### src/rtl/i2s_pkg.sv
// i2s_pkg: shared constants and helpers for the I2S/TDM transceiver.
//   I2S_MODE_I2S / I2S_MODE_LJ : framing mode selectors for the MODE parameter
//   clog2()                    : counter width helper (never returns less than 1)
package i2s_pkg;

  localparam int unsigned I2S_MODE_I2S = 0;
  localparam int unsigned I2S_MODE_LJ  = 1;

  function automatic int unsigned clog2(input int unsigned value);
    int unsigned w;
    w = 1;
    while ((32'd1 << w) < value) w++;
    return w;
  endfunction

endpackage

### src/rtl/i2s_clkgen.sv
// i2s_clkgen: bit/frame clock generator for the I2S/TDM transceiver.
// Ports:
//   mclk, arstn  : master clock, asynchronous active-low reset
//   sclk, lrck   : bit clock and frame clock pins
//   rise_stb     : next mclk edge is an sclk rising edge
//   fall_stb     : next mclk edge is an sclk falling edge
//   frame_end    : next mclk edge is the falling edge that wraps the frame
//   load_next    : next mclk edge starts the cycle just before frame_end edge
//   last_bit     : current bit is the last bit of the frame
//   data_bit     : current bit carries data (not slot padding)
module i2s_clkgen
  import i2s_pkg::*;
#(
  parameter int unsigned MCLK_DIV_SCLK = 4,
  parameter int unsigned SLOT_WIDTH    = 32,
  parameter int unsigned DATA_WIDTH    = 24,
  parameter int unsigned CHANNELS      = 2,
  parameter int unsigned MODE          = I2S_MODE_I2S
) (
  input  logic mclk,
  input  logic arstn,
  output logic sclk,
  output logic lrck,
  output logic rise_stb,
  output logic fall_stb,
  output logic frame_end,
  output logic load_next,
  output logic last_bit,
  output logic data_bit
);

  localparam int unsigned F     = CHANNELS * SLOT_WIDTH;
  localparam int unsigned DIV_W = clog2(MCLK_DIV_SCLK);
  localparam int unsigned BIT_W = clog2(F);
  localparam int unsigned POS_W = clog2(SLOT_WIDTH);

  localparam logic [DIV_W-1:0] DIV_LAST     = DIV_W'(MCLK_DIV_SCLK - 1);
  localparam logic [DIV_W-1:0] DIV_PRE_RISE = DIV_W'(MCLK_DIV_SCLK / 2 - 1);
  localparam logic [DIV_W-1:0] DIV_PRE_LOAD = DIV_W'(MCLK_DIV_SCLK - 2);
  localparam logic [BIT_W-1:0] BIT_LAST     = BIT_W'(F - 1);
  localparam logic [BIT_W-1:0] BIT_HALF     = BIT_W'(F / 2);
  localparam logic [BIT_W-1:0] BIT_PRE_HALF = BIT_W'(F / 2 - 1);
  localparam logic [POS_W-1:0] POS_LAST     = POS_W'(SLOT_WIDTH - 1);
  localparam logic [POS_W:0]   DW_LIM       = (POS_W + 1)'(DATA_WIDTH);

  logic [DIV_W-1:0] div_cnt;
  logic [BIT_W-1:0] bit_cnt;
  logic [BIT_W-1:0] bit_nxt;
  logic [POS_W-1:0] slot_pos;
  logic             lrck_nxt;

  assign fall_stb  = (div_cnt == DIV_LAST);
  assign rise_stb  = (div_cnt == DIV_PRE_RISE);
  assign last_bit  = (bit_cnt == BIT_LAST);
  assign frame_end = fall_stb & last_bit;
  assign load_next = (div_cnt == DIV_PRE_LOAD) & last_bit;
  assign data_bit  = ({1'b0, slot_pos} < DW_LIM);

  always_comb begin
    bit_nxt = bit_cnt;
    if (fall_stb) bit_nxt = last_bit ? '0 : bit_cnt + 1'b1;
  end

  // lrck is registered from the next bit count so it switches on the same
  // mclk edge as bit_cnt. I2S mode: high for bits F/2-1 .. F-2.
  always_comb begin
    lrck_nxt = 1'b0;
    if (MODE == I2S_MODE_LJ) lrck_nxt = (bit_nxt >= BIT_HALF);
    else                     lrck_nxt = (bit_nxt >= BIT_PRE_HALF) && (bit_nxt != BIT_LAST);
  end

  always_ff @(posedge mclk or negedge arstn) begin
    if (!arstn) begin
      div_cnt  <= '0;
      bit_cnt  <= '0;
      slot_pos <= '0;
      sclk     <= 1'b0;
      lrck     <= 1'b0;
    end else begin
      bit_cnt <= bit_nxt;
      lrck    <= lrck_nxt;
      if (fall_stb) begin
        div_cnt  <= '0;
        sclk     <= 1'b0;
        slot_pos <= (slot_pos == POS_LAST || last_bit) ? '0 : slot_pos + 1'b1;
      end else begin
        div_cnt <= div_cnt + 1'b1;
        if (rise_stb) sclk <= 1'b1;
      end
    end
  end

endmodule

### src/rtl/i2s_tdm.sv
// i2s_tdm: master-mode I2S / left-justified / TDM serial audio transceiver.
// Ports:
//   mclk, arstn         : master clock, asynchronous active-low reset
//   sclk, lrck          : generated bit and frame clocks
//   sdout, sdin         : serial transmit / receive data
//   tx_data, tx_valid   : transmit frame (channel 0 in LSBs) and its valid flag
//   tx_load             : pulse, tx_data/tx_valid sampled at end of this cycle
//   tx_underrun         : pulse, tx_valid was low at the last load
//   rx_data, rx_valid   : last received frame (channel 0 in LSBs), update pulse
module i2s_tdm
  import i2s_pkg::*;
#(
  parameter int unsigned MCLK_DIV_SCLK = 4,
  parameter int unsigned SLOT_WIDTH    = 32,
  parameter int unsigned DATA_WIDTH    = 24,
  parameter int unsigned CHANNELS      = 2,
  parameter int unsigned MODE          = I2S_MODE_I2S
) (
  input  logic                           mclk,
  input  logic                           arstn,
  output logic                           sclk,
  output logic                           lrck,
  output logic                           sdout,
  input  logic                           sdin,
  input  logic [CHANNELS*DATA_WIDTH-1:0] tx_data,
  input  logic                           tx_valid,
  output logic                           tx_load,
  output logic                           tx_underrun,
  output logic [CHANNELS*DATA_WIDTH-1:0] rx_data,
  output logic                           rx_valid
);

  localparam int unsigned F  = CHANNELS * SLOT_WIDTH;
  localparam int unsigned FW = CHANNELS * DATA_WIDTH;

  if (CHANNELS < 2 || (CHANNELS % 2) != 0) begin : g_bad_channels
    $fatal(1, "i2s_tdm: CHANNELS must be even and at least 2");
  end
  if (MCLK_DIV_SCLK < 2 || (MCLK_DIV_SCLK % 2) != 0) begin : g_bad_div
    $fatal(1, "i2s_tdm: MCLK_DIV_SCLK must be even and at least 2");
  end
  if (DATA_WIDTH > SLOT_WIDTH || DATA_WIDTH < 1) begin : g_bad_width
    $fatal(1, "i2s_tdm: DATA_WIDTH must be in 1..SLOT_WIDTH");
  end

  logic rise_stb, fall_stb, frame_end, load_next, last_bit, data_bit;

  i2s_clkgen #(
    .MCLK_DIV_SCLK (MCLK_DIV_SCLK),
    .SLOT_WIDTH    (SLOT_WIDTH),
    .DATA_WIDTH    (DATA_WIDTH),
    .CHANNELS      (CHANNELS),
    .MODE          (MODE)
  ) u_clkgen (
    .mclk      (mclk),
    .arstn     (arstn),
    .sclk      (sclk),
    .lrck      (lrck),
    .rise_stb  (rise_stb),
    .fall_stb  (fall_stb),
    .frame_end (frame_end),
    .load_next (load_next),
    .last_bit  (last_bit),
    .data_bit  (data_bit)
  );

  // Transmit frame in wire order: bit F-1 goes out first. Each slot holds
  // its channel word MSB-first followed by zero padding.
  logic [F-1:0]  tx_frame;
  logic [F-1:0]  tx_sreg;
  logic [FW-1:0] rx_sreg;
  logic [FW-1:0] rx_frame;
  logic          rx_done;

  always_comb begin
    tx_frame = '0;
    for (int unsigned c = 0; c < CHANNELS; c++) begin
      tx_frame[F-1-c*SLOT_WIDTH -: DATA_WIDTH] = tx_data[c*DATA_WIDTH +: DATA_WIDTH];
    end
  end

  // The receive shifter collects slot 0 first, so it ends up in the MSBs;
  // swap channel order back so channel 0 lands in the LSBs.
  always_comb begin
    rx_frame = '0;
    for (int unsigned c = 0; c < CHANNELS; c++) begin
      rx_frame[c*DATA_WIDTH +: DATA_WIDTH] = rx_sreg[(CHANNELS-1-c)*DATA_WIDTH +: DATA_WIDTH];
    end
  end

  assign sdout = tx_sreg[F-1];

  always_ff @(posedge mclk or negedge arstn) begin
    if (!arstn) begin
      tx_sreg     <= '0;
      tx_load     <= 1'b0;
      tx_underrun <= 1'b0;
    end else begin
      tx_load     <= load_next;
      tx_underrun <= tx_load & ~tx_valid;
      if (frame_end)     tx_sreg <= tx_valid ? tx_frame : '0;
      else if (fall_stb) tx_sreg <= {tx_sreg[F-2:0], 1'b0};
    end
  end

  always_ff @(posedge mclk or negedge arstn) begin
    if (!arstn) begin
      rx_sreg  <= '0;
      rx_done  <= 1'b0;
      rx_data  <= '0;
      rx_valid <= 1'b0;
    end else begin
      rx_valid <= rx_done;
      rx_done  <= rise_stb & last_bit;
      if (rise_stb && data_bit) rx_sreg <= {rx_sreg[FW-2:0], sdin};
      if (rx_done)              rx_data <= rx_frame;
    end
  end

endmodule

### config.mk
export PLATFORM = ihp-sg13g2
export DESIGN_NAME = i2s_tdm
export DESIGN_NICKNAME = d
export VERILOG_FILES = /design/src/rtl/i2s_pkg.sv /design/src/rtl/i2s_clkgen.sv /design/src/rtl/i2s_tdm.sv
export SDC_FILE = /design/constraint.sdc
export NUM_CORES = 1
export LEC_CHECK = 0
export BUFFER_PORTS_ARGS = -buffer_cell sg13g2_buf_2
export CORE_MARGIN = 17
export CORE_UTILIZATION = 57
export CTS_BUF_LIST = sg13g2_buf_8 sg13g2_buf_16
export DETAILED_ROUTE_END_ITERATION = 12
export PLACE_DENSITY = 0.87
export RECOVER_POWER = 25
export SLEW_MARGIN = 20
export SYNTH_ARGS = -nofsm -noshare
export SYNTH_HDL_FRONTEND = slang
export SYNTH_SLANG_ARGS = --single-unit
### constraint.sdc
create_clock -name mclk -period 1.05 [get_ports mclk]
set_input_delay 0.105 -clock mclk [delete_from_list [all_inputs] [get_ports mclk]]
set_output_delay 0.105 -clock mclk [all_outputs]
set_load 0.01 [all_outputs]
### ihp-sg13g2_excerpts/config.mk
# Some lines of ihp-sg13g2/config.mk
# The design's config.mk overrides what is set with ?=.
export DONT_USE_CELLS += \
sg13g2_lgcp_1 \
sg13g2_sighold \
sg13g2_slgcp_1 \
sg13g2_dfrbp_2
export MIN_ROUTING_LAYER    ?= Metal2
export MAX_ROUTING_LAYER    ?= Metal5
### ihp-sg13g2_excerpts/tech.lef
# Some lines of ihp-sg13g2/lef/sg13g2_tech.lef
LAYER Metal2
  TYPE ROUTING ;
  DIRECTION VERTICAL ;
  PITCH 0.48 ;
  WIDTH 0.20 ;
END Metal2
LAYER Metal3
  TYPE ROUTING ;
  DIRECTION HORIZONTAL ;
  PITCH 0.42 ;
  WIDTH 0.20 ;
END Metal3
LAYER Metal4
  TYPE ROUTING ;
  DIRECTION VERTICAL ;
  PITCH 0.48 ;
  WIDTH 0.20 ;
END Metal4
LAYER Metal5
  TYPE ROUTING ;
  DIRECTION HORIZONTAL ;
  PITCH 0.42 ;
  WIDTH 0.20 ;
END Metal5
# Some lines of ihp-sg13g2/lef/sg13g2_stdcell.lef
SITE CoreSite
  CLASS CORE ;
  SIZE 0.48 BY 3.78 ;
END CoreSite
### ihp-sg13g2_excerpts/setRC.tcl
# Some lines of ihp-sg13g2/setRC.tcl
# Resistance in kohm and capacitance in pF, per um of wire. Final timing uses extracted values instead.
set_layer_rc -layer Metal2 -resistance 2.53519E-03 -capacitance 1.69121E-04
set_layer_rc -layer Metal3 -resistance 1.54329E-03 -capacitance 1.82832E-04
set_layer_rc -layer Metal4 -resistance 6.31424E-04 -capacitance 1.66454E-04
set_layer_rc -layer Metal5 -resistance 6.84051E-04 -capacitance 8.57431E-05
set_wire_rc -signal -resistance 2.07259E-03 -capacitance 1.73072E-04
set_wire_rc -clock -resistance 2.48603E-03 -capacitance 1.44812E-04
### ihp-sg13g2_excerpts/cells.lib
/* Parts of the Liberty data used for synthesis and timing (excerpt, values as in the source).
   Cells: for some kinds of gate, the type with the most instances after synthesis of the first run.
   Some cells of the worst setup path after synthesis of the first run are included. Some of that
   path's arcs have their delay table, in full. The other tables are samples, cut to their first
   index points. Everything else is left out. */
/* ihp-sg13g2/lib/sg13g2_stdcell_typ_1p20V_25C.lib */
library (sg13g2_stdcell_typ_1p20V_25C) {
  delay_model : table_lookup;
  capacitive_load_unit (1,pf);
  leakage_power_unit : "1pW";
  time_unit : "1ns";
  voltage_unit : "1V";
  nom_temperature : 25;
  nom_voltage : 1.2;
  operating_conditions (sg13g2_stdcell_typ_1p20V_25C) {
    process : 1;
    temperature : 25;
    voltage : 1.2;
  }
  lu_table_template (TIMING_DELAY_7x7ds1) {
    variable_1 : input_net_transition;
    variable_2 : total_output_net_capacitance;
  }
  power_lut_template (passive_POWER_7x1ds1) {
    variable_1 : input_transition_time;
  }
  cell (sg13g2_buf_1) {
    area : 7.2576;
    cell_leakage_power : 110.317;
    pin (X) {
      direction : "output";
      function : "A";
    }
    pin (A) {
      direction : "input";
      capacitance : 0.00226339;
    }
  }
  cell (sg13g2_dfrbpq_1) {
    area : 48.9888;
    cell_leakage_power : 510.516;
    pin (Q) {
      direction : "output";
      function : "IQ";
      timing () {
        related_pin : "CLK";
        timing_sense : non_unate;
        timing_type : rising_edge;
        cell_rise (TIMING_DELAY_7x7ds1) {
          index_1 ("0.0186, 0.0966, 0.174, 0.3294, 0.6408, 1.263, 2.5074");
          index_2 ("0.001, 0.0234, 0.039, 0.0648, 0.108, 0.18, 0.3");
          values ( \
            "0.156312, 0.221556, 0.264872, 0.336742, 0.456284, 0.655461, 0.98727", \
            "0.193883, 0.259702, 0.303134, 0.374646, 0.494267, 0.693571, 1.02603", \
            "0.219552, 0.28525, 0.328671, 0.400172, 0.519756, 0.718981, 1.05283", \
            "0.258003, 0.323679, 0.367198, 0.438686, 0.558207, 0.75734, 1.0894", \
            "0.313349, 0.378983, 0.422406, 0.494019, 0.613563, 0.812697, 1.14462", \
            "0.389671, 0.455303, 0.498808, 0.570266, 0.689911, 0.889149, 1.22102", \
            "0.492522, 0.55849, 0.601935, 0.673454, 0.793027, 0.992345, 1.32417" \
          );
        }
      }
    }
    pin (CLK) {
      direction : "input";
      capacitance : 0.00276968;
      internal_power () {
        rise_power (passive_POWER_7x1ds1) {
          index_1 ("0.0186, 0.0966, 0.174");
          values ( \
            "0.0110468, 0.0106605, 0.0106869" \
          );
        }
      }
    }
    pin (D) {
      direction : "input";
      capacitance : 0.00141962;
    }
    pin (RESET_B) {
      direction : "input";
      capacitance : 0.00508666;
    }
    ff (IQ,IQN) {
      clear : "RESET_B'";
      clocked_on : "CLK";
      next_state : "D";
    }
  }
  cell (sg13g2_mux2_1) {
    area : 18.144;
    cell_leakage_power : 246.339;
    pin (X) {
      direction : "output";
      function : "(!S*A0)+(S*A1)";
    }
    pin (A0) {
      direction : "input";
      capacitance : 0.00278055;
    }
    pin (A1) {
      direction : "input";
      capacitance : 0.00288461;
    }
    pin (S) {
      direction : "input";
      capacitance : 0.00505031;
    }
  }
  cell (sg13g2_nand3_1) {
    area : 9.072;
    cell_leakage_power : 87.1848;
    pin (Y) {
      direction : "output";
      function : "!(A*B*C)";
    }
    pin (A) {
      direction : "input";
      capacitance : 0.00287977;
    }
    pin (B) {
      direction : "input";
      capacitance : 0.00300949;
    }
    pin (C) {
      direction : "input";
      capacitance : 0.00297917;
    }
  }
  cell (sg13g2_o21ai_1) {
    area : 9.072;
    cell_leakage_power : 126.64;
    pin (Y) {
      direction : "output";
      function : "!((A1+A2)*B1)";
    }
    pin (A1) {
      direction : "input";
      capacitance : 0.00337155;
    }
    pin (A2) {
      direction : "input";
      capacitance : 0.0033406;
    }
    pin (B1) {
      direction : "input";
      capacitance : 0.00320963;
    }
  }
  cell (sg13g2_or2_1) {
    area : 9.072;
    pin (X) {
      direction : "output";
      function : "(A+B)";
      timing () {
        related_pin : "A";
        timing_sense : positive_unate;
        timing_type : combinational;
        cell_fall (TIMING_DELAY_7x7ds1) {
          index_1 ("0.0186, 0.0966, 0.174, 0.3294, 0.6408, 1.263, 2.5074");
          index_2 ("0.001, 0.0234, 0.039, 0.0648, 0.108, 0.18, 0.3");
          values ( \
            "0.0927283, 0.157376, 0.193404, 0.251186, 0.347438, 0.507274, 0.773598", \
            "0.122088, 0.187558, 0.223618, 0.281505, 0.377676, 0.537585, 0.803749", \
            "0.142595, 0.209748, 0.246085, 0.304107, 0.400403, 0.56034, 0.826462", \
            "0.172335, 0.242905, 0.279786, 0.338107, 0.434607, 0.594686, 0.861024", \
            "0.213307, 0.291009, 0.328787, 0.387454, 0.484162, 0.64445, 0.910705", \
            "0.26711, 0.357022, 0.396859, 0.456482, 0.553222, 0.713341, 0.979829", \
            "0.336375, 0.446058, 0.490839, 0.553883, 0.653295, 0.813734, 1.08136" \
          );
        }
      }
    }
    pin (A) {
      direction : "input";
      capacitance : 0.00246875;
    }
    pin (B) {
      direction : "input";
      capacitance : 0.00229712;
    }
  }
}
======== Yosys cells after proc, flatten, opt, wreduce, memory -nomap -nowiden ========
Index checks and enable logic that the tools add are counted.
word-level totals
  flip-flop bits (word level) ............. 179
  output and inout port bits .............. 54
  word-level logic and storage cells ...... 42
cells by class
  add/subtract/negate cells ............... 3
  magnitude comparators ................... 2
  equality and inequality tests ........... 6
  mux-type cells .......................... 9
  bitwise operators ....................... 5
  reductions and logical operators ........ 5
operator list
  operator                                                                count
  64-bit 2-to-1 mux                                                       3
  6-bit 2-to-1 mux                                                        2
  6-bit by 1-bit adder with 6-bit output (second input constant)          1
  6-bit equality test (second input constant)                             1
  6-bit by 5-bit >= comparator with 1-bit output (second input constant)  1
  6-bit inequality test (second input constant)                           1
  5-bit by 1-bit adder with 5-bit output (second input constant)          1
  5-bit equality test (second input constant)                             1
  5-bit less-than comparator (second input constant)                      1
  5-bit 2-to-1 mux                                                        1
  1-bit AND                                                               4
  2-bit equality test (second input constant)                             2
  2-bit nonzero test                                                      2
  2-bit by 1-bit adder with 2-bit output (second input constant)          1
  2-bit by 1-bit equality test with 1-bit output (second input constant)  1
  1-bit logical AND                                                       2
  1-bit 2-to-1 mux                                                        2
  2-bit 2-to-1 mux                                                        1
  1-bit logical OR                                                        1
  1-bit NOT                                                               1

======== Longest topological paths before layout ========
Gate-level depths: netlist of the first run.
  depth after elaboration ................. 5
  depth in mapped cells ................... 6
  gate-level depth less buffers ........... 4

======== By module ========
Synthesis of the first run repeated with hierarchy kept, for this count alone.
second synthesis, totals
  cells, all modules ...................... 513
  area, all modules ....................... 13559.0 µm²
modules (own cells, without submodules)
  module      instances  cells each  area an instance (µm²)  seq. area each (µm²)
  i2s_tdm     1          454         12350.6                 7642.3
  i2s_clkgen  1          59          1208.4                  734.8

======== Worst setup path after synthesis of the first run ========
No wires, ideal clock.
  path type ............................... register to register
  from .................................... reg u_clkgen.bit_cnt[1]
  to ...................................... reg u_clkgen.slot_pos[3]
  library setup time ...................... 0.119 ns
  data arrival time ....................... 0.849 ns
  required time ........................... 0.931 ns
  path slack .............................. 0.082 ns
  stages on the path, launching flop included .. 7
  period minus slack after synthesis ...... 0.968 ns
  cell sequence ........................... dfrbpq_1 nand4_1 or2_1 buf_4 buf_8 and3_1 a21o_1
on the way
  word-level cells in the longest chain between the ends .. 3
ends and longest elaborated chain
  what                    line              source
  from (decl)             i2s_clkgen.sv:47  logic [BIT_W-1:0] bit_cnt;
  from (signal assigned)  i2s_clkgen.sv:80  bit_cnt <= bit_nxt;
  6-bit equality test     i2s_clkgen.sv:54  assign last_bit = (bit_cnt == BIT_LAST);
  1-bit logical OR        i2s_clkgen.sv:85  slot_pos <= (slot_pos == POS_LAST || last_bit) ? '0 : slot_pos + 1'b1;
  5-bit 2-to-1 mux        i2s_clkgen.sv:85
  to (signal assigned)    i2s_clkgen.sv:85
  to (decl)               i2s_clkgen.sv:49  logic [POS_W-1:0] slot_pos;
Every way passes these cells.
A chain may end at the register's enable or synchronous reset.

======== Final worst setup path of the first run ========
  from .................................... reg u_clkgen.bit_cnt[2]
  to ...................................... reg tx_sreg[28]
on the way
  word-level cells in the longest chain between the ends .. 3
  elaborated cells between the ends (all ways) .. 4
  those cells by class .................... eq/ne: 1; mux: 1; bitwise: 1; reduce/logical: 1
ends and longest elaborated chain
  what                                                     line              source
  6-bit equality test (*)                                  i2s_clkgen.sv:54
  1-bit AND (*)                                            i2s_clkgen.sv:55  assign frame_end = fall_stb & last_bit;
  64-bit 2-to-1 mux or 2-bit nonzero test (tied branches)  --
  to (signal assigned)                                     i2s_tdm.sv:101    if (frame_end) tx_sreg <= tx_valid ? tx_frame : '0;
  to (signal assigned)                                     i2s_tdm.sv:102    else if (fall_stb) tx_sreg <= {tx_sreg[F-2:0], 1'b0};
  to (decl)                                                i2s_tdm.sv:70     logic [F-1:0] tx_sreg;
Mark *: on every way between the ends. The rest lies on a longest branch, timed or not.

======== Use of the excerpt's cells after synthesis of the first run ========
instances and area
  cell type                      count  area (µm²)
  dfrbpq_1                       171    8377.1
  nand3_1                        106    961.6
  mux2_1                         96     1741.8
  buf_1                          17     123.4
  o21ai_1                        14     127.0
  or2_1                          1      9.1
  types not in the excerpt (17)  179    1897.9
  total                          584    13237.9

======== Cell delays on the worst setup path before layout of the first run ========
No wires, ideal clock.
start of the path
  path type ............................... register to register
  clock arrival at the launching flip-flop .. 0.0000 ns
arc by arc
  cell type  pins      transitions   input slew (ns)  fanout  output load (pF)  arc delay (ns)
  dfrbpq_1   CLK to Q  rise to rise  0.0000           5       0.0179            0.1965
  nand4_1    B to Y    rise to fall  0.0820           4       0.0112            0.1756
  or2_1      A to X    fall to fall  0.1613           1       0.0036            0.1468
  buf_4      A to X    fall to fall  0.0320           7       0.0289            0.0882
  buf_8      A to X    fall to fall  0.0370           10      0.0283            0.0815
  and3_1     A to X    fall to fall  0.0267           1       0.0026            0.0680
  a21o_1     B1 to X   fall to fall  0.0216           1       0.0014            0.0926
at the end point
  data arrival time ....................... 0.8492 ns
  required time ........................... 0.9311 ns
  path slack .............................. 0.0820 ns

==> flow_metrics.py, run 1 <==
metrics = {
    "clock_tree": {
        "cts_tree": "done",
        "cts_made_buffers": 49,
        "cts_num_sinks": 171,
        "insertion_delay_ns": 0.38,
        "root_buffer": "buf_8",
        "clk_pin_slew_worst_paths_ns": 0.03,
        "ctsHtreeMaxLevel": 5,
        "clockBufferDepth": 3,
    },
    "synthesis": {
        "synth-seq-cells": 171,
        "synth_top_area_share_pct": 63.3,
        "yosys-top-cells-area": "dfrbpq_1 63%, mux2_1 13%, nand3_1 7.3%, nand4_1 4.0%, nand2_1 3.1%",
        "ys.flop_type": "dfrbpq_1",
        "postSynthAreaPerCell_um2": 22.7,
        "seq_area_frac_synth_pct": 63.3,
        "synthCells": 584,
        "syn-cell-area_um2": 13200,
        "synth.net_count": 636,
        "synth.largest_area_cell": "dfrbpq_1",
        "yosysWarnings": 1,
        "synth.distinct_cells": 23,
    },
    "grt": {
        "grt_max_degree": 17,
        "globalRoute.totalOverflow": 0,
        "grt_pass1_wl_mm": 44.1,
        "grt_pass1_vias": 6020,
        "grt_usage_pct": 11.2,
        "antenna_found_initial": 0,
    },
    "die": {
        "dieHeight_um": 186,
        "tap_cells": 0,
        "dieArea_um2": 34700,
        "rows": 39,
        "core-area_um2": 22400,
        "start_util_pct": 59.2,
        "io_pins": 106,
        "die_w_um": 186,
    },
    "layout": {
        "fill_cells": 676,
        "antenna_cells": 0,
        "final_util_pct": 78.9,
        "drive_gt1_share_pct": 25.8,
        "stdcell_count": 888,
        "final_nets": 931,
        "seqCellArea_um2": 8380,
        "multi_input_area_um2": 4100,
        "areaGrowthSynthToFinish_pct": 33.2,
    },
    "outcome": {
        "status": "finished with violations",
        "violations": "max-fanout violations, negative setup slack",
    },
    "setup_path": {
        "arrival_ns": 1.47,
        "cp_data_required_time_ns": 1.28,
        "endpoint_kind": "flip-flop",
        "critical_path_class": "reg -> reg",
        "crit_chain": "nand4_1 > buf_1 > or2_2 > buf_4 > buf_8 > buf_8 > nand3_1 > nand3_1",
        "max_stage_delay_ns": 0.19,
        "crit_slowest_cell": "dfrbpq_2",
        "start_kind": "flip-flop",
        "cp_max_fo": 4,
    },
    "power_and_ir_drop": {
        "p_leak_nw": 492,
        "ir_drop_mv": 8.88,
        "switchingPower_mw": 2.35,
        "power.density_nw_per_um2": 890,
        "swShare_pct": 15.0,
        "seq_power_share_pct": 54.9,
        "internal_power_mw": 13.3,
        "p_clk_share_pct": 42.9,
        "p_comb_share_pct": 2.2,
    },
    "timing": {
        "fanout_violations": 1,
        "finClkSkew_ns": 0.00989,
        "finalSetupViolations": 63,
        "period_share_pct": 118,
        "drv_slew": 0,
        "hold_viol": 0,
        "max-slew-margin-rel_pct": 88.9,
        "fin_tns_setup_ns": -6.83,
        "max_freq_ghz": 0.808,
        "rsz0062_at_grt": "yes",
        "tightest_slew_ns": 0.278,
        "hold_slack_ns": 0.0312,
        "period_needed_ns": 1.24,
        "fin_ws_ns": -0.187,
    },
    "placement": {
        "place_congestion": 0.517,
        "dp_hpwl_mm": 17.4,
        "portBuffers": 105,
        "dpl.cell_count": 764,
        "place_ws_ns": -0.174,
    },
    "drt": {
        "via_per_inst": 6.92,
        "routed_wl_mm": 30.4,
        "drt-metal2-wl_mm": 16.2,
        "remaining_drc_errors": 0,
        "routed-wl-metal3_mm": 11.0,
        "ant_nets": 0,
        "routedWlPerCell_um": 34.2,
        "routed-wl-metal4_mm": 3.05,
        "via_count": 6148,
        "drt_iter0_drc": 534,
        "first_pass_iters": 5,
    },
    "flow_run": {
        "maxCapViolCount": 0,
    },
    "hold_path": {
        "worst_hold_path_type": "in -> async",
    },
}
[cells by family (layout without fill, tap and decap cells)]
logic type | after synthesis | count (layout) | share of synthesized area [%]
AND/OR/NAND/NOR | 226 | 226 | 15.4
flip-flops | 171 | 171 | 63.3
multiplexers | 96 | 96 | 13.2
buffers and inverters | 63 | 367 | 5.83
AO/OA/AOI/OAI | 21 | 21 | 1.58
XOR/XNOR | 7 | 7 | 0.768
[registers in the layout, indices dropped and copies added, names as in the netlist]
signal	count
rx_data	48
rx_done	1
rx_sreg	48
rx_valid	1
tx_load	1
tx_sreg	56
tx_underrun	1
u_clkgen.bit_cnt	6
u_clkgen.div_cnt	2
u_clkgen.lrck	1
u_clkgen.sclk	1
u_clkgen.slot_pos	5
[worst max-delay path: cells and delay by family, from the launching register on]
kind	cells	cell delay [ns]
flops	1	0.19
buf+inv	4	0.40
simple gates	4	0.51
[routing by layer]
| metal | vias to the layer above | global-route usage (%) | share of wire, % |
|---|---|---|---|
| Metal4 | 12 | 2.02 | 10 |
| Metal5 | - | 0 | 0.082 |
| Metal3 | 400 | 14.4 | 36 |
| Metal2 | 2901 | 30.4 | 54 |
| Metal1 | 2835 | - | - |
[power groups by stage]
stage                     Sequential (mW)  Combinational (mW)  Clock [mW]
after global routing                 8.61               0.368        7.05
after floorplan                      8.68              0.0436           0
after CTS                            8.61               0.366        6.71
final                                8.61               0.346        6.73
after detailed placement             8.68               0.250           0
after global placement               8.68               0.241           0
[cell usage in the layout (no fill, tap or decap), drive strengths merged]
master         n
nor2b          1
and2           1
inv           23
xnor2          4
o21ai         14
buf          294
and3           2
dlygate4sd3   50
nand4         49
nand2         56
dfrbpq       171
mux2          96
a21o           5
xor2           3
nand3        106
nor2           6
or2            1
nand2b         1
nor3           1
nor4           2
a21oi          2
[per-stage QoR]
stage          power, mW  instance area [um^2]
2_1_floorplan       8.73                 13200
3_3_place_gp        8.92                 14800
3_5_place_dp        8.93                 14900
4_1_cts             15.7                 17500
5_1_grt             16.0                 17600
6_report            15.7                 17600
[final cells by class]
class,instances,area share (%)
timing repair buffer,295,20.0
sequential,171,47.5
inverter,12,0.370
clock buffer,49,8.53
multi-input combinational,350,23.2
clock inverter,11,0.340
[worst paths after layout]
| check | startpoint | to | slack (ns) | depth (start not counted) |
|---|---|---|---|---|
| max | u_clkgen.bit_cnt[2]$_DFF_PN0_ | tx_sreg[28]$_DFFE_PN0P_ | -0.19 | 8 |
| min | arstn | u_clkgen.slot_pos[4]$_DFFE_PN0P_ | 0.03 | 1 |
| max reg2reg | u_clkgen.bit_cnt[2]$_DFF_PN0_ | tx_sreg[28]$_DFFE_PN0P_ | -0.19 | 8 |
| min reg2reg | tx_load$_DFF_PN0_ | tx_underrun$_DFF_PN0_ | 0.27 | 1 |
| max in group asynchronous | arstn | rx_data[0]$_DFFE_PN0P_ | 0.27 | 4 |
| min in group mclk | tx_load$_DFF_PN0_ | tx_underrun$_DFF_PN0_ | 0.27 | 1 |
[cells in the mapped netlist (2+ instances only)]
cell type	instances
a21o_1	5
a21oi_1	2
and3_1	2
buf_1	17
buf_2	7
buf_4	13
buf_8	14
dfrbpq_1	171
inv_1	12
mux2_1	96
nand2_1	56
nand3_1	106
nand4_1	49
nor2_1	6
nor4_1	2
o21ai_1	14
xnor2_1	4
xor2_1	3
[repair_timing]
item                       CTS  global route
setup buffers                8             6
setup endpoints to repair   58            98
hold endpoints to repair    49             0
hold buffers                50             0
resized for setup           32            32
pin swaps                   38            37
(Power assumes the default switching activity.)
==> run 2: changes to the inputs <==
CORE_UTILIZATION = 61   (was 57)
PLACE_DENSITY = 0.92   (was 0.87)
clock period = 1.53 ns   (was 1.05 ns; I/O delays follow)
==> flow_metrics.py, run 2 (same netlist as run 1, synthesis figures left out) <==
metrics = {
    "placement": {
        "place_congestion": 0.516,
        "portBuffers": 105,
        "dp_hpwl_mm": 17.1,
        "dpl-instance-area_um2": 14400,
    },
    "die": {
        "die_w_um": 181,
        "tap_cells": 0,
        "start_util_pct": 62.7,
        "core-area_um2": 21100,
        "dieHeight_um": 181,
        "io_pins": 106,
        "dieArea_um2": 32900,
        "rows": 38,
    },
    "layout": {
        "fill_cells": 674,
        "top_register": "tx_sreg",
        "design_area_um2": 16600,
        "drive_gt1_share_pct": 19.6,
        "mostFrequentLayoutCell": "dfrbpq_1",
        "antenna_cells": 0,
        "largest_register_ffs": 56,
        "multi_input_area_um2": 4090,
        "areaGrowthSynthToFinish_pct": 25.1,
        "final_nets": 892,
        "final_util_pct": 78.5,
        "final_cell_mix": "171 x dfrbpq_1, 113 x buf_2, 106 x nand3_1",
        "seqCellArea_um2": 8380,
        "top_regs": "tx_sreg x56, rx_data x48, rx_sreg x48",
    },
    "grt": {
        "grt_pass1_vias": 5759,
        "grt_max_degree": 17,
        "antenna_found_initial": 0,
        "grt_pass1_wl_mm": 42.3,
        "globalRoute.totalOverflow": 0,
        "grt_usage_pct": 11.1,
    },
    "power_and_ir_drop": {
        "power.density_nw_per_um2": 649,
        "p_leak_nw": 447,
        "ir_drop_mv": 7.37,
    },
    "clock_tree": {
        "clk_pin_slew_worst_paths_ns": 0.03,
        "cts_num_sinks": 171,
        "cts_made_buffers": 49,
        "root_buffer": "buf_8",
        "insertion_delay_ns": 0.37,
        "ctsHtreeMaxLevel": 5,
        "clockBufferDepth": 3,
        "cts_tree": "done",
    },
    "timing": {
        "period_needed_ns": 1.38,
        "hold_viol": 0,
        "fin_tns_setup_ns": 0,
        "hold_slack_ns": 0.00326,
        "tightest_slew_ns": 0.257,
        "max-slew-margin-rel_pct": 89.8,
        "fanout_violations": 1,
        "drv_slew": 0,
        "finClkSkew_ns": 0.0153,
        "rsz0062_at_grt": "no",
        "finalSetupViolations": 0,
        "period_share_pct": 90.4,
        "max_freq_ghz": 0.723,
    },
    "drt": {
        "drt_iter0_drc": 666,
        "via_per_inst": 6.85,
        "first_pass_iters": 5,
        "routedWlPerCell_um": 32.2,
        "via_count": 5814,
        "routed_wl_mm": 27.3,
        "remaining_drc_errors": 0,
        "ant_nets": 0,
    },
    "setup_path": {
        "start_kind": "flip-flop",
        "cp_max_fo": 8,
        "critical_path_class": "reg -> reg",
        "crit_slowest_cell": "dfrbpq_1",
        "endpoint_kind": "flip-flop",
        "max_stage_delay_ns": 0.23,
        "crit_chain": "nand4_1 > nor2_1 > buf_8 > buf_2 > buf_2 > nand4_1 > nand3_1",
        "arrival_ns": 1.62,
        "cp_data_required_time_ns": 1.77,
        "r2r_slack_ns": 0.15,
    },
    "hold_path": {
        "worst_hold_path_type": "in -> reg",
    },
    "flow_run": {
        "maxCapViolCount": 0,
    },
    "outcome": {
        "status": "finished with violations",
        "violations": "max-fanout violations",
    },
}
## run 2: changes by cell type in the layout (fill, tap and decap cells not counted), moves of 4 or more
cell,change
buf_1,+28
buf_16,-5
buf_2,-20
buf_4,-6
buf_8,-25
dfrbpq_1,+4
dfrbpq_2,-4
dlygate4sd3_1,-11
## run 2: worst paths after layout
kind,startpoint,end,depth (start not counted)
max in group asynchronous,arstn,rx_data[45]$_DFFE_PN0P_,4
worst min-delay path,tx_data[37],tx_sreg[21]$_DFFE_PN0P_,3
worst max register to register,u_clkgen.bit_cnt[2]$_DFF_PN0_,tx_sreg[52]$_DFFE_PN0P_,7
worst max-delay path,u_clkgen.bit_cnt[2]$_DFF_PN0_,tx_sreg[52]$_DFFE_PN0P_,7
worst min register to register,tx_sreg[36]$_DFFE_PN0P_,tx_sreg[37]$_DFFE_PN0P_,2
min in group asynchronous,arstn,tx_sreg[63]$_DFFE_PN0P_,1
## run 2: report_power, final
group          internal [mW]  switching (mW)  total, mW
Clock                   3.12            1.50       4.62
Combinational          0.108           0.103      0.212
Sequential              5.90         0.00952       5.91
## run 2: area by class of cell
type / count / share of cell area, %
clock buffer: 49 / 9.08
multi-input combinational: 350 / 24.7
inverter: 12 / 0.394
sequential: 171 / 50.6
clock inverter: 11 / 0.362
timing repair buffer: 256 / 14.9
## run 2: routing by layer
metal	wire (um)	vias to the layer above	track usage, %
Metal5	15	-	0
Metal1	-	2744	-
Metal4	2120	4	0.845
Metal2	14900	2731	31.6
Metal3	10300	335	14.3
## run 2: timing repair
action | CTS | global route
gates resized for setup | 0 | 1
setup buffers | 0 | 1
endpoints found under the hold margin | 34 | 5
hold buffers | 34 | 5
setup endpoints to repair | 0 | 8
## run 2: critical path: cells and delay by family (launching register included)
family | cells | cell delay (ns)
AND/OR/NAND/NOR | 4 | 0.62
buffers and inverters | 3 | 0.40
flip-flops | 1 | 0.23
## run 2: per-stage QoR
| stage | total power [mW] | instances | worst slack [ns] |
|---|---|---|---|
| finish | 10.7 | 849 | 0.148 |
| CTS | 10.7 | 843 | 0.122 |
| floorplan | 5.99 | 584 | 0.562 |
| detailed placement | 6.11 | 749 | 0.158 |
| global placement | 6.10 | 749 | 0.278 |
| global route | 11.0 | 849 | 0.0460 |
==> run 3: changes to the inputs <==
GPL_TIMING_DRIVEN = 0   (was not set)
==> flow_metrics.py, run 3 (same netlist as run 1, synthesis figures left out) <==
metrics = {
    "grt": {
        "grt_usage_pct": 11.6,
        "antenna_found_initial": 0,
        "use_metal4_pct": 1.12,
        "gr-usage-metal2_pct": 31.1,
        "grt_max_degree": 17,
        "grt_pass1_wl_mm": 43.6,
        "metal3_usage_pct": 16.0,
        "grt.busiest_layer": "Metal2",
        "grt_pass1_vias": 5976,
        "globalRoute.totalOverflow": 0,
    },
    "power_and_ir_drop": {
        "power.density_nw_per_um2": 637,
        "power.total_mw": 10.8,
        "p_leak_nw": 432,
        "ir_drop_mv": 10.4,
    },
    "die": {
        "start_util_pct": 62.7,
        "dieHeight_um": 181,
        "tap_cells": 0,
        "io_pins": 106,
        "rows": 38,
        "core-area_um2": 21100,
        "dieArea_um2": 32900,
        "die_w_um": 181,
    },
    "clock_tree": {
        "clk_pin_slew_worst_paths_ns": 0.03,
        "root_buffer": "buf_8",
        "cts_made_buffers": 49,
        "cts_tree": "done",
        "insertion_delay_ns": 0.37,
        "ctsHtreeMaxLevel": 5,
        "clockBufferDepth": 3,
        "cts_num_sinks": 171,
    },
    "drt": {
        "routedWlPerCell_um": 32.4,
        "remaining_drc_errors": 0,
        "ant_nets": 0,
        "via_per_inst": 6.68,
        "first_pass_iters": 4,
        "drt_iter0_drc": 701,
        "routed_wl_mm": 27.9,
        "via_count": 5748,
    },
    "layout": {
        "stdcell_count": 860,
        "largest_register_ffs": 56,
        "final_nets": 903,
        "drive_gt1_share_pct": 21.6,
        "final_cell_mix": "171 x dfrbpq_1, 111 x buf_2, 106 x nand3_1",
        "fill_cells": 662,
        "mostFrequentLayoutCell": "dfrbpq_1",
        "antenna_cells": 0,
        "top_register": "tx_sreg",
        "top_regs": "tx_sreg x56, rx_data x48, rx_sreg x48",
        "areaGrowthSynthToFinish_pct": 27.6,
    },
    "outcome": {
        "status": "finished with violations",
        "violations": "negative hold slack, max-fanout violations",
    },
    "setup_path": {
        "critical_path_class": "reg -> reg",
        "reg2reg_depth": 8,
        "crit_slowest_cell": "mux2_1",
        "crit_top_cell": "buf_1",
        "start_kind": "flip-flop",
        "crit_chain": "nand2b_1 > a21o_1 > buf_1 > buf_4 > buf_2 > buf_8 > buf_1 > mux2_1",
        "crit_start": "u_clkgen.div_cnt[1]$_DFF_PN0_",
        "r2r-end": "rx_sreg[39]$_DFFE_PN0P_",
        "max_stage_delay_ns": 0.22,
        "r2r_slack_ns": 0.1,
        "cp_data_required_time_ns": 1.78,
        "r2r_start": "u_clkgen.div_cnt[1]$_DFF_PN0_",
        "arrival_ns": 1.68,
        "endpoint_kind": "flip-flop",
        "cp_max_fo": 8,
    },
    "hold_path": {
        "holdPathStages": 3,
        "worstHoldStart": "tx_data[34]",
        "worst_hold_path_type": "in -> reg",
        "min_to": "tx_sreg[18]$_DFFE_PN0P_",
    },
    "timing": {
        "rsz0062_at_grt": "no",
        "hold_slack_ns": -0.00160,
        "fin_ws_ns": 0.0982,
        "period_share_pct": 93.6,
        "tightest_slew_ns": 0.272,
        "drv_slew": 0,
        "finalSetupViolations": 0,
        "period_needed_ns": 1.43,
        "max_freq_ghz": 0.698,
        "finClkSkew_ns": 0.00969,
        "fin_tns_setup_ns": 0,
        "fanout_violations": 1,
        "hold_viol": 1,
        "max-slew-margin-rel_pct": 89.2,
    },
    "placement": {
        "place_congestion": 0.515,
        "dp_hpwl_mm": 18.2,
        "portBuffers": 104,
        "place_ws_ns": 0.0150,
        "dpl.cell_count": 761,
    },
    "flow_run": {
        "maxCapViolCount": 0,
    },
}
==> run 3: through the flow <==
step	area (um^2)	utilization [%]
floorplan	13200	-
global placement	14200	67.2
detailed placement	14700	69.7
finish	16900	80.1
CTS	16900	80.1
global route	16900	80.1
==> run 3: worst max-delay path by stage <==
stage,end,slack [ns],depth (start not counted)
final,rx_sreg[39]$_DFFE_PN0P_,0.1,8
after floorplan,u_clkgen.slot_pos[3]$_DFFE_PN0P_,0.56,6
after global routing,rx_sreg[39]$_DFFE_PN0P_,0.005,8
after detailed placement,rx_sreg[39]$_DFFE_PN0P_,0.01,8
after global placement,tx_sreg[46]$_DFFE_PN0P_,-0.81,1
after CTS,rx_sreg[39]$_DFFE_PN0P_,0.006,8
==> run 3: area by class of cell <==
class                      count  area [um^2]  area share [%]
timing repair buffer         216         2110            12.5
buffer                        51          688            4.07
clock buffer                  49         1500            8.90
multi-input combinational    350         4090            24.2
inverter                      12         65.3           0.387
clock inverter                11         59.9           0.354
sequential                   171         8380            49.6
==> run 3: repair_timing <==
item                                    in CTS  in global routing
hold endpoints to repair                    38                  1
hold buffers                                38                  1
setup buffers                                0                  0
endpoints found under the setup margin       0                 11
gates resized for setup                      0                  2
==> run 3: layer usage <==
metal	up-vias	routed length, um	part of all wire [%]
Metal1	2770	-	-
Metal3	239	10800	39
Metal2	2739	15300	55
Metal4	0	1770	6.3
Metal5	-	0	0
==> run 3: critical path, delay by kind of cell, from the launching register on <==
family / cells / cell delay (ns)
muxes: 1 / 0.22
and+or+nand+nor: 1 / 0.12
AOI/OAI and AO/OA: 1 / 0.09
DFF: 1 / 0.20
buffers and inverters: 5 / 0.67
==> run 3: power by group <==
group          internal [mW]  switching (mW)
clock                   3.12            1.51
combinational          0.115           0.105
sequential              5.90         0.00874
total                   9.14            1.62
